<file path="src/rtl/compare_seq_ctrl.sv">
`default_nettype none
// ============================================================================
// Module      : compare_seq_ctrl
// Description : WIDTH-bit magnitude compare built by time-sharing a single
//               external 4-bit cascadable comparator, one nibble per cycle,
//               LSB-first, with each result fed back as the next cascade.
//               Supports unsigned and two's-complement operands, returns a
//               one-hot {gt,lt,eq} result with a done pulse, and flags
//               malformed comparator responses.
// Revision    : 1.0 - initial release
// ============================================================================
module compare_seq_ctrl #(
    parameter int WIDTH = 16   // multiple of 4, at least 8
) (
    input  logic             iClk,
    input  logic             iRst_n,
    input  logic             iStart,
    input  logic             iSigned,
    input  logic [WIDTH-1:0] iA,
    input  logic [WIDTH-1:0] iB,
    output logic             oBusy,
    output logic             oDone,
    output logic [2:0]       oResult,
    output logic             oErr,
    output logic [3:0]       oCmpA,
    output logic [3:0]       oCmpB,
    output logic [2:0]       oCmpCas,
    input  logic [2:0]       iCmpRes
);

    localparam int NIB   = WIDTH / 4;
    localparam int CNT_W = $clog2(NIB);
    localparam int IDX_W = CNT_W + 2;

    localparam logic [CNT_W-1:0] LAST_NIB = CNT_W'(NIB - 1);
    localparam logic [2:0]       CAS_EQ   = 3'b001;

    typedef enum logic [0:0] {
        S_IDLE = 1'b0,
        S_RUN  = 1'b1
    } state_t;

    state_t            state_q, state_d;
    logic [WIDTH-1:0]  regA_q, regA_d;
    logic [WIDTH-1:0]  regB_q, regB_d;
    logic              signed_q, signed_d;
    logic [CNT_W-1:0]  cnt_q, cnt_d;
    logic [2:0]        cas_q, cas_d;
    logic [2:0]        result_q, result_d;
    logic              done_q, done_d;
    logic              err_q, err_d;

    logic              w_last;
    logic [IDX_W-1:0]  w_idx;
    logic [3:0]        w_nib_a;
    logic [3:0]        w_nib_b;
    logic              w_flip;
    logic              w_onehot;

    // Select the current nibble; in signed mode the top nibble's MSB is
    // inverted so an unsigned nibble compare yields two's-complement order.
    always_comb begin
        w_last   = (cnt_q == LAST_NIB);
        w_idx    = {cnt_q, 2'b00};
        w_nib_a  = regA_q[w_idx +: 4];
        w_nib_b  = regB_q[w_idx +: 4];
        w_flip   = signed_q & w_last;
        w_onehot = (iCmpRes == 3'b100) || (iCmpRes == 3'b010) || (iCmpRes == 3'b001);
    end

    // Comparator drive: quiet nibbles and a neutral cascade while idle.
    always_comb begin
        oCmpA   = 4'h0;
        oCmpB   = 4'h0;
        oCmpCas = CAS_EQ;
        if (state_q == S_RUN) begin
            oCmpA   = w_nib_a ^ {w_flip, 3'b000};
            oCmpB   = w_nib_b ^ {w_flip, 3'b000};
            oCmpCas = cas_q;
        end
    end

    // Next-state and datapath update for the IDLE/RUN sequencer.
    always_comb begin
        state_d  = state_q;
        regA_d   = regA_q;
        regB_d   = regB_q;
        signed_d = signed_q;
        cnt_d    = cnt_q;
        cas_d    = cas_q;
        result_d = result_q;
        done_d   = 1'b0;
        err_d    = err_q;
        case (state_q)
            S_IDLE: begin
                if (iStart) begin
                    state_d  = S_RUN;
                    regA_d   = iA;
                    regB_d   = iB;
                    signed_d = iSigned;
                    cnt_d    = '0;
                    cas_d    = CAS_EQ;
                    err_d    = 1'b0;
                end
            end
            S_RUN: begin
                cas_d = iCmpRes;
                if (!w_onehot) begin
                    err_d = 1'b1;
                end
                if (w_last) begin
                    // A malformed response is passed to the result unchanged.
                    result_d = iCmpRes;
                    done_d   = 1'b1;
                    state_d  = S_IDLE;
                end else begin
                    cnt_d = cnt_q + 1'b1;
                end
            end
            default: begin
                state_d = S_IDLE;
            end
        endcase
    end

    // State and datapath registers; reset discards any compare in flight.
    always_ff @(posedge iClk or negedge iRst_n) begin
        if (!iRst_n) begin
            state_q  <= S_IDLE;
            regA_q   <= '0;
            regB_q   <= '0;
            signed_q <= 1'b0;
            cnt_q    <= '0;
            cas_q    <= CAS_EQ;
            result_q <= 3'b000;
            done_q   <= 1'b0;
            err_q    <= 1'b0;
        end else begin
            state_q  <= state_d;
            regA_q   <= regA_d;
            regB_q   <= regB_d;
            signed_q <= signed_d;
            cnt_q    <= cnt_d;
            cas_q    <= cas_d;
            result_q <= result_d;
            done_q   <= done_d;
            err_q    <= err_d;
        end
    end

    // Status outputs come straight from registers.
    always_comb begin
        oBusy   = (state_q == S_RUN);
        oDone   = done_q;
        oResult = result_q;
        oErr    = err_q;
    end

endmodule
`default_nettype wire

</file>
<file path="config.mk">
export PLATFORM = ihp-sg13g2
export DESIGN_NAME = compare_seq_ctrl
export DESIGN_NICKNAME = d
export VERILOG_FILES = /design/src/rtl/compare_seq_ctrl.sv
export SDC_FILE = /design/constraint.sdc
export NUM_CORES = 1
export LEC_CHECK = 0
export CORE_AREA = 24 24 112 107
export CTS_CLUSTER_DIAMETER = 200
export DETAILED_ROUTE_END_ITERATION = 16
export DIE_AREA = 0 0 136 131
export DONT_BUFFER_PORTS = 1
export PLACE_DENSITY = 0.77
export SYNTH_ARGS = -nofsm -noshare
export SYNTH_HDL_FRONTEND = slang
export SYNTH_SLANG_ARGS = --single-unit
</file>
<file path="constraint.sdc">
create_clock -name iClk -period 1.1 [get_ports iClk]
set_clock_uncertainty 0.2 [all_clocks]
set_input_delay 0.22 -clock iClk [delete_from_list [all_inputs] [get_ports iClk]]
set_output_delay 0.22 -clock iClk [all_outputs]
set_load 0.02 [all_outputs]
</file>
==> results by group, run 1 <==
Hold path
  • Hold Crit Class: input port to asynchronous set/reset pin

Pwr
  • Int Pwr: 5.082 mW
  • Leak Pwr: 187.0 nW
  • Psw: ~1.6 mW
  • Share of power burned in registers: 0.535
  • Clock share of power: 0.105
  • Total Power: 6.688 mW
  • Sw Share: 0.2401
  • Max VDD drop: 0.01153 V
  • Comb pwr share: 0.360
  • Pwr/cell area: roughly 1400 mW/mm²

Die
  • Die width: 136 µm
  • Core Region: 0.006973 mm²
  • Starting Density: 0.5347
  • # Taps: 0
  • Site Rows: 21
  • Die ar.: 0.01782 mm²
  • Chip height: 131 µm
  • Ports: 56

STA
  • Slew margin rel.: 0.9367
  • Fin Hold WS: -0.1085 ns
  • # setup viols final: 10
  • Final Hold Viols: 44
  • Fmax achieved: 0.7294 GHz
  • Final worst slack: -0.2710 ns
  • Unrepaired setup endpoints after global routing: true
  • Pins over their fanout limit: 0
  • Final min period: approximately 1.4 ns
  • Final Max Tran Viols: 0
  • Worst-Margin Slew: 0.1587 ns
  • Final period utilization: 1.246

Clock tree
  • Clock Latency Late Sink: ~0.22 ns
  • CTS H-tree depth: 3
  • Sink Count: 44
  • TritonCTS clock tree: built
  • CTS root buf: buf_4
  • Longest Clk Path Bufs: 2
  • Hold-fix buffers, CTS: 37
  • TritonCTS Buffers: 9
  • CTS clk-pin slew, worst paths: 0.05 ns

Setup path
  • CP required: 0.68 ns
  • Reg2reg end: cas_q[1]
  • CP Capture Type: primary output
  • Critical path class: register to primary output
  • Crit Reg-Reg Startpoint: oBusy
  • Crit-path max FO: 5
  • Worst path arrival time: 0.95 ns
  • Worst reg2reg path depth: 7
  • R2R setup slack: 0.03 ns
  • Crit. Startpoint: cnt_q[0]
  • Crit path to: oCmpA[0]
  • Startpoint types: register

Synthesis
  • Synth Area per Inst: 26.44 µm²
  • Area of the mapped netlist: between 0.003 and 0.004 mm²
  • Synth unique cells: 21
  • Mapped Cells: around 140
  • Number of synthesized register bits: 44
  • Sequential area share after synthesis: 0.5781
  • Synth warn: 1
  • Syn Nets: 180

Placement
  • Dpl hpwl: 4.829 mm
  • Final weighted congestion in routability-driven placement: between 0.4 and 0.5
  • Number of port buffers: 0

Global routing
  • Via count of the first global-routing pass: 1,417
  • Initial antenna violation count: 0
  • Gr usage total: 0.05503
  • Largest net degree at the start of global routing: 45
  • First-pass GRT wire length: 10.56 mm
  • GRT Residual Overflow: 0

Detailed routing
  • Routed WL: 6.981 mm
  • Initial DRC Count: 65
  • Routed WL per cell: 31.88 µm
  • Drt pass-1 iters: 4
  • Detailed-route via count: 1,310
  • Drc violations: 0
  • Avg Vias per Cell: around 6.0
  • Routed Antenna Nets: 0

Layout
  • Commonest non-fill, non-tap cell in the layout: dfrbpq_1
  • Ant diodes: 0
  • Share of cells above drive strength 1: 0.1872
  • Most frequent cells in the layout: 42 x dfrbpq_1, 37 x mux2_1, 37 x dlygate4sd3_1
  • Area grow syn2layout: 28.03%
  • NumNets Final: about 250

Status
  • Failing checks: negative hold slack, negative setup slack
  • Status: finished, violations left

Run
  • Max-cap violations: 0
## worst min path at each step
stage                     depth (start not counted)  slack [ns]  startpoint    endpoint
after global routing                              0       -0.12      iRst_n  regB_q[14]
after floorplan                                   2        0.07    cas_q[0]    cas_q[0]
after detailed placement                          2        0.09    cas_q[0]    cas_q[0]
after CTS                                         0        -0.1      iRst_n   regB_q[7]
final                                             0       -0.11      iRst_n   regB_q[7]
after global placement                            2        0.08    cas_q[0]    cas_q[0]
## what timing repair did
item                                    4_1_cts  5_1_grt
resized for setup                             8       13
endpoints found under the hold margin        85       44
setup buffers                                 5       10
cloned                                        0        0
endpoints found under the setup margin       10       30
pin swaps                                     4        4
## cells by family (layout without fill, tap and decap cells)
| group | count (synthesis) | in the layout | share of synthesized area |
|---|---|---|---|
| multiplexers | 43 | 43 | 0.2414 |
| XOR/XNOR | 3 | 3 | 0.01168 |
| AND/OR/NAND/NOR | 23 | 23 | 0.05353 |
| AO/OA/AOI/OAI | 13 | 13 | 0.03453 |
| buffers and inverters | 15 | 93 | 0.08078 |
| flip-flops | 44 | 44 | 0.5781 |
## stage by stage
stage	TNS [ns]	std cells	setup slack (ns)	instance area (µm²)	util
CTS	-1.720	210	-0.2580	4587	0.6578
global route	-2.673	219	-0.3272	4774	0.6846
floorplan	0	141	0.01412	3736	-
finish	-2.081	219	-0.2710	4774	0.6846
global placement	0	152	0.004688	3743	0.5368
detailed placement	-0.007827	152	-0.007827	3743	0.5368
## Yosys cell counts (all sizes together)
cell    count  area [µm²]
nand2b      1       9.072
a21oi       4       36.29
dfrbpq     44        2156
a21o        2       25.40
nor3        2       18.14
nand2       2       14.52
a22oi       2       21.70
inv         6       32.66
mux4        6       228.6
and2        8       72.58
nor2        6       47.17
nor4        1       10.89
o21ai       5       45.36
xnor2       3       43.55
nand3       3       27.22
buf         9       268.5
mux2       37       671.3
## critical path, cell delays in order, from the launching register on
cell      delay [ns]
dfrbpq_2        0.21
buf_8           0.08
buf_1           0.08
mux4_1          0.23
and2_2          0.12
## final cells by class
cell class / instances / area (µm²)
Multi-Input combinational cell: 82 / 1290
Clock buffer: 12 / 152.4
Timing Repair Buffer: 71 / 1118
Sequential cell: 44 / 2159
Clock inverter: 4 / 21.77
Inverter: 6 / 32.66
Fill cell: 288 / 2199
## sequential cells by signal (all words and copies together) (netlist names)
register  cells
oResult       3
regA_q       16
oDone         1
cnt_q         2
cas_q         3
oBusy         1
regB_q       16
oErr          1
signed_q      1
## power groups by stage
stage / Sequential [mW] / Clock [mW] / Combinational, mW
finish: 3.58 / 0.700 / 2.41
global route: 3.65 / 0.777 / 2.58
CTS: 3.59 / 0.716 / 2.15
detailed placement: 3.61 / 0 / 1.98
global placement: 3.58 / 0 / 1.93
floorplan: 3.50 / 0 / 1.71
## per-layer routing
layer,GRT usage,routed length (µm),up-vias
Metal5,0,0,-
Metal4,0,164,0
Metal3,0.08039,2782,20
Metal2,0.1461,4034,596
Metal1,-,-,694
Note: power is estimated with default switching activity, not from simulation.
==> inputs of run 2 (changes only) <==
--- a/constraint.sdc
+++ b/constraint.sdc
@@ -3,3 +3,3 @@
 set_input_delay 0.22 -clock iClk [delete_from_list [all_inputs] [get_ports iClk]]
 set_output_delay 0.22 -clock iClk [all_outputs]
-set_load 0.02 [all_outputs]
+set_load 0.1 [all_outputs]
==> run 2 against run 1 <==
Compared with the run above:
- sequential share of layout area fell by 4.2 points
- utilization rose by 7.1 points
- critical path depth rose by 1
- hold slack got worse by 0.0036 ns
- register-to-register slack improved by 0.02 ns
- routed wire length rose by 12%
- via count rose by 6.5%
- first-iteration DRC count rose by 12%
- final area rose by 10%
- worst setup slack got worse by 0.058 ns
- the run still ends with negative hold slack, negative setup slack unresolved
==> results by group, run 2 (synthesis gave the netlist of run 1 again) <==
STA
  • Fin Hold WS: -0.1122 ns
  • Pins over their fanout limit: 0
  • Final Max Tran Viols: 0
  • Fmax achieved: between 0.6 and 0.7 GHz
  • Final Hold Viols: 44
  • Worst-Margin Slew: 0.2149 ns
  • Final min period: around 1.4 ns
  • Final worst slack: -0.3292 ns
  • Unrepaired setup endpoints after global routing: true
  • # setup viols final: 12
  • Slew margin rel.: 0.9143
  • Final period utilization: 1.299

Run
  • Max-cap violations: 0

Layout
  • Area of the multi-input gates: around 0.0013 mm²
  • Final core occ: 0.7551
  • # fillers: between 200 and 300
  • Sequential Area: 0.002159 mm²
  • Most frequent cells in the layout: 42 x dfrbpq_1, 37 x mux2_1, 37 x dlygate4sd3_1
  • Largest registers: regA_q (16), regB_q (16)
  • Ant diodes: 0
  • Commonest non-fill, non-tap cell in the layout: dfrbpq_1
  • Area grow syn2layout: 41.22%
  • NumNets Final: 261
  • Share of cells above drive strength 1: 0.2555

Clock tree
  • Longest Clk Path Bufs: 2
  • Hold-fix buffers, CTS: 37
  • TritonCTS clock tree: built
  • CTS H-tree depth: 3
  • CTS clk-pin slew, worst paths: 0.05 ns
  • Sink Count: 44
  • TritonCTS Buffers: 9
  • Clock Latency Late Sink: 0.23 ns
  • CTS root buf: buf_4

Detailed routing
  • Detailed-route via count: 1,395
  • Routed Antenna Nets: 0
  • Routed WL per cell: 34.36 µm
  • Drc violations: 0
  • Initial DRC Count: between 70 and 80
  • Avg Vias per Cell: 6.145
  • Routed WL: 7.799 mm
  • Drt pass-1 iters: 4

Placement
  • Dpl ws: -0.08848 ns
  • Number of port buffers: 0
  • Dpl hpwl: 5.123 mm
  • Final weighted congestion in routability-driven placement: 0.4873

Setup path
  • CP Capture Type: primary output
  • Crit Reg-Reg Startpoint: oBusy
  • Critical path class: register to primary output
  • Crit-path max FO: 4
  • Reg2reg end: regB_q[12]
  • Startpoint types: register
  • R2R setup slack: 0.05 ns
  • CP required: 0.68 ns
  • Worst path arrival time: 1.01 ns
  • Worst reg2reg path depth: 5

Status
  • Status: finished, violations left
  • Failing checks: negative hold slack, negative setup slack

Die
  • Chip height: 131 µm
  • Ports: 56
  • Die width: 136 µm
  • Die ar.: 0.01782 mm²
  • Starting Density: 0.5347
  • Core Region: 0.006973 mm²
  • Site Rows: 21
  • # Taps: 0

Global routing
  • Via count of the first global-routing pass: about 1,600
  • Initial antenna violation count: 0
  • Gr usage total: 0.05892
  • Largest net degree at the start of global routing: 45
  • GRT Residual Overflow: 0
  • First-pass GRT wire length: 11.36 mm

Hold path
  • Hold Crit Class: input port to asynchronous set/reset pin
## run 2: layer usage
layer / wire length (µm) / track usage
Metal2: 4629 / 0.1536
Metal3: 2974 / 0.08831
Metal5: 0 / 0
Metal4: 195 / 0
## run 2: layout make-up
| type | instances | area share |
|---|---|---|
| clock buffers | 12 | 0.02895 |
| clock inverters | 4 | 0.004135 |
| inverters | 6 | 0.006203 |
| multi-input cells | 82 | 0.2471 |
| flip-flops and latches | 44 | 0.4101 |
| repair buffers | 79 | 0.3036 |
## run 2: worst max-delay path, stage by stage, from the launching register on
cell,delay [ns]
dfrbpq_2,0.23
buf_8,0.10
mux2_1,0.15
o21ai_1,0.12
a21oi_2,0.06
buf_8,0.11
## run 2: worst max path at each step
| stage | start | to | slack [ns] | depth (start not counted) |
|---|---|---|---|---|
| after floorplan | oBusy | oCmpA[3] | -0.19 | 3 |
| after global placement | cnt_q[0] | oCmpB[3] | -0.07 | 5 |
| after detailed placement | cnt_q[0] | oCmpB[3] | -0.09 | 5 |
| after CTS | cnt_q[0] | oCmpA[3] | -0.33 | 5 |
| after global routing | cnt_q[0] | oCmpA[3] | -0.38 | 5 |
| final | cnt_q[0] | oCmpA[3] | -0.33 | 5 |
## run 2: stage by stage
stage               area (µm²)  TNS, ns  instances
finish                    5265   -2.781        227
global route              5265   -3.451        227
detailed placement        4231  -0.6022        165
CTS                       5115   -2.652        222
floorplan                 3761   -2.749        141
global placement          4231  -0.4831        165
## run 2: timing repair
| item | CTS | global route |
|---|---|---|
| pin swaps | 3 | 7 |
| gates resized for setup | 9 | 12 |
| gates cloned | 0 | 0 |
| setup buffers | 4 | 5 |
| endpoints found under the hold margin | 86 | 44 |
| setup endpoints to repair | 13 | 47 |
Power of run 2 is left out: the tool's default activity adds up to more than one toggle a clock period on the data nets, which glitch-free logic cannot reach.
==> inputs of run 3 (changes only) <==
Settings changed: ABC_AREA set to 1, CELL_PAD_IN_SITES_DETAIL_PLACEMENT set to 1, CELL_PAD_IN_SITES_GLOBAL_PLACEMENT set to 2, CORE_AREA 24 24 112 107 to 24 24 132 124, DIE_AREA 0 0 136 131 to 0 0 156 148, GPL_ROUTABILITY_DRIVEN set to 0, PLACE_DENSITY 0.77 to 0.78.
==> run 3 against run 2 <==
Compared with the run above:
- the run still ends with negative hold slack, negative setup slack unresolved
- final cell count increased by 27%
- synthesized cell count grew 43%
- critical endpoint is now oCmpA[1]
- count of clock-buffer cells in the layout stayed put
- hold slack worse by 0.0039 ns
- critical path depth up 1
- first-iteration DRC count up 48%
- die area rose by 30%
- highest routed layer unchanged
==> results by group, run 3 <==
Setup path
  • CP required: 0.68 ns
  • Crit. Startpoint: cnt_q[0]
  • Crit Reg-Reg Startpoint: cnt_q[0]
  • Slowest CP cell: dfrbpq_2
  • Reg2reg end: cnt_q[0]
  • Crit-path max FO: 7
  • Worst reg2reg path depth: 8
  • Worst path max stage delay: 0.23 ns
  • Startpoint types: register
  • R2R setup slack: 0.04 ns
  • Worst path arrival time: 1.05 ns
  • CP Capture Type: primary output
  • CP cell instances: buf_2, o21ai_1, a21oi_1, nor3_2, nor2_2, buf_8
  • Critical path class: register to primary output

Synthesis
  • Area of the mapped netlist: 0.003769 mm²
  • Largest family of logic cells by synthesized area: simple AND/OR/NAND/NOR gates
  • Number of synthesized register bits: 44
  • Count leader, synth: dfrbpq_1
  • Synth unique cells: 21
  • Syn Nets: 240
  • Compound-Gate Fraction of Synth Area: 0.07269
  • Mapped Cells: 201
  • Synth cell count leaders: 44 x dfrbpq_1, 27 x mux2_1, 21 x nor2_1, 20 x nand2_1, 18 x nor2b_1
  • Post-synth top area share: 0.5720
  • Synth warn: 1
  • Prevailing post-synth register cell: dfrbpq_1
  • Largest area contributor in the netlist: dfrbpq_1
  • XOR/XNOR Fraction of Synth Area: 0
  • Synth top area cells: dfrbpq_1 57%, mux2_1 13%, nor2b_1 4.3%
  • Multiplexer share of the synthesized area: 0.1300
  • Simple-gate share of the synthesized area: 0.1642
  • Synth Area per Inst: 18.75 µm²
  • Sequential area share after synthesis: 0.5720

Layout
  • NumNets Final: 323
  • Final core occ: 0.5300
  • # fillers: 629
  • Area of the multi-input gates: 0.001564 mm²
  • Most frequent cells in the layout: 41 x dfrbpq_1, 37 x dlygate4sd3_1, 27 x mux2_1
  • Area grow syn2layout: 43.52%
  • Sequential Area: around 0.0022 mm²
  • Commonest non-fill, non-tap cell in the layout: dfrbpq_1
  • Largest registers: regA_q (16), regB_q (16)
  • Share of cells above drive strength 1: 0.3460
  • Ant diodes: 0

Detailed routing
  • Drc violations: 0
  • Wire length on Metal4: 25 µm
  • Routed WL: 8.141 mm
  • Avg Vias per Cell: 5.422
  • Detailed-route via count: 1,567
  • WL Metal3: 3.429 mm
  • WL Metal2: 4.686 mm
  • Routed WL per cell: 28.17 µm
  • Routed Antenna Nets: 0
  • Initial DRC Count: ~110
  • Drt pass-1 iters: 4

Placement
  • Dpl hpwl: 5.878 mm
  • Number of port buffers: 0

Clock tree
  • Longest Clk Path Bufs: 2
  • CTS clk-pin slew, worst paths: 0.05 ns
  • TritonCTS clock tree: built
  • TritonCTS Buffers: 9
  • Hold-fix buffers, CTS: 37
  • CTS root buf: buf_4
  • Clock Latency Late Sink: 0.23 ns
  • Sink Count: 44
  • CTS H-tree depth: 3

Die
  • Die width: 156 µm
  • Site Rows: 25
  • Ports: 56
  • # Taps: 0
  • Die ar.: 0.02309 mm²
  • Chip height: about 150 µm
  • Core Region: 0.01021 mm²
  • Starting Density: 0.3692

STA
  • Pins over their fanout limit: 0
  • Slew margin rel.: 0.9529
  • Unrepaired setup endpoints after global routing: true
  • Fmax achieved: 0.6801 GHz
  • # setup viols final: 11
  • Final min period: 1.470 ns
  • Final Hold Viols: 44
  • Worst-Margin Slew: 0.1182 ns
  • Final Max Tran Viols: 0
  • Final period utilization: 1.337
  • Fin Hold WS: -0.1160 ns
  • Final worst slack: -0.3705 ns

Hold path
  • Hold Crit Class: input port to asynchronous set/reset pin

Status
  • Failing checks: negative hold slack, negative setup slack
  • Status: finished, violations left

Global routing
  • Largest net degree at the start of global routing: 45
  • Gr usage total: 0.04964
  • First-pass GRT wire length: ~12 mm
  • GRT Residual Overflow: 0
  • Via count of the first global-routing pass: 1,768
  • Initial antenna violation count: 0

Run
  • Max-cap violations: 0
run 3: cell count changes in the layout (fill, tap and decap cells not counted), sizes merged, moves of 6 or more:
cell   change
nor2      +15
mux4       -6
a21oi     +10
nor2b     +18
o21ai      +8
and2       -8
mux2      -10
nand2     +22
inv       +12
run 3: logic make-up after synthesis:
logic type / after synthesis
DFF: 44
and+or+nand+nor: 75
AOI/OAI and AO/OA: 29
buffers and inverters: 26
muxes: 27
run 3: worst max path at each step:
stage / to
floorplan: oCmpA[3]
global placement: oCmpB[3]
detailed placement: oCmpA[1]
CTS: oCmpA[1]
global route: oCmpB[3]
finish: oCmpA[1]
run 3: repair_timing:
item | 4_1_cts | 5_1_grt
pin swaps | 4 | 7
setup endpoints to repair | 12 | 19
endpoints found under the hold margin | 85 | 44
resized for setup | 36 | 14
setup buffers | 4 | 4
run 3: per-stage QoR:
step                TNS [ns]  cell area, µm²  worst slack [ns]  hold WS, ns  cells
floorplan             -3.406            3930           -0.2330      0.06733    201
global placement     -0.8671            4318           -0.1227      0.07936    229
detailed placement   -0.9895            4318           -0.1688      0.08351    229
CTS                   -3.173            5320           -0.3760      -0.1062    286
global route          -3.916            5409           -0.4734      -0.1198    289
finish                -2.988            5409           -0.3705      -0.1160    289
run 3: final cells by class:
cell class | instances | share of cell area
Sequential cell | 44 | 0.3995
Multi-Input combinational cell | 131 | 0.2892
Timing Repair Buffer | 80 | 0.2519
Clock buffer | 12 | 0.02818
Inverter | 18 | 0.02717
Clock inverter | 4 | 0.004025
run 3: layer usage:
metal | share of wire | vias up | global-route usage
Metal1 | - | 867 | -
Metal2 | 0.58 | 694 | 0.1266
Metal3 | 0.42 | 6 | 0.07735
Metal4 | 0.0031 | 0 | 0
Metal5 | 0 | - | 0
run 3: worst max-delay path, delay by kind of cell (launching register included):
family	cells	cell delay (ns)
AOI/OAI and AO/OA	2	0.18
and+or+nand+nor	2	0.18
DFF	1	0.23
buffers and inverters	2	0.23
Power of run 3 is left out for the same reason.
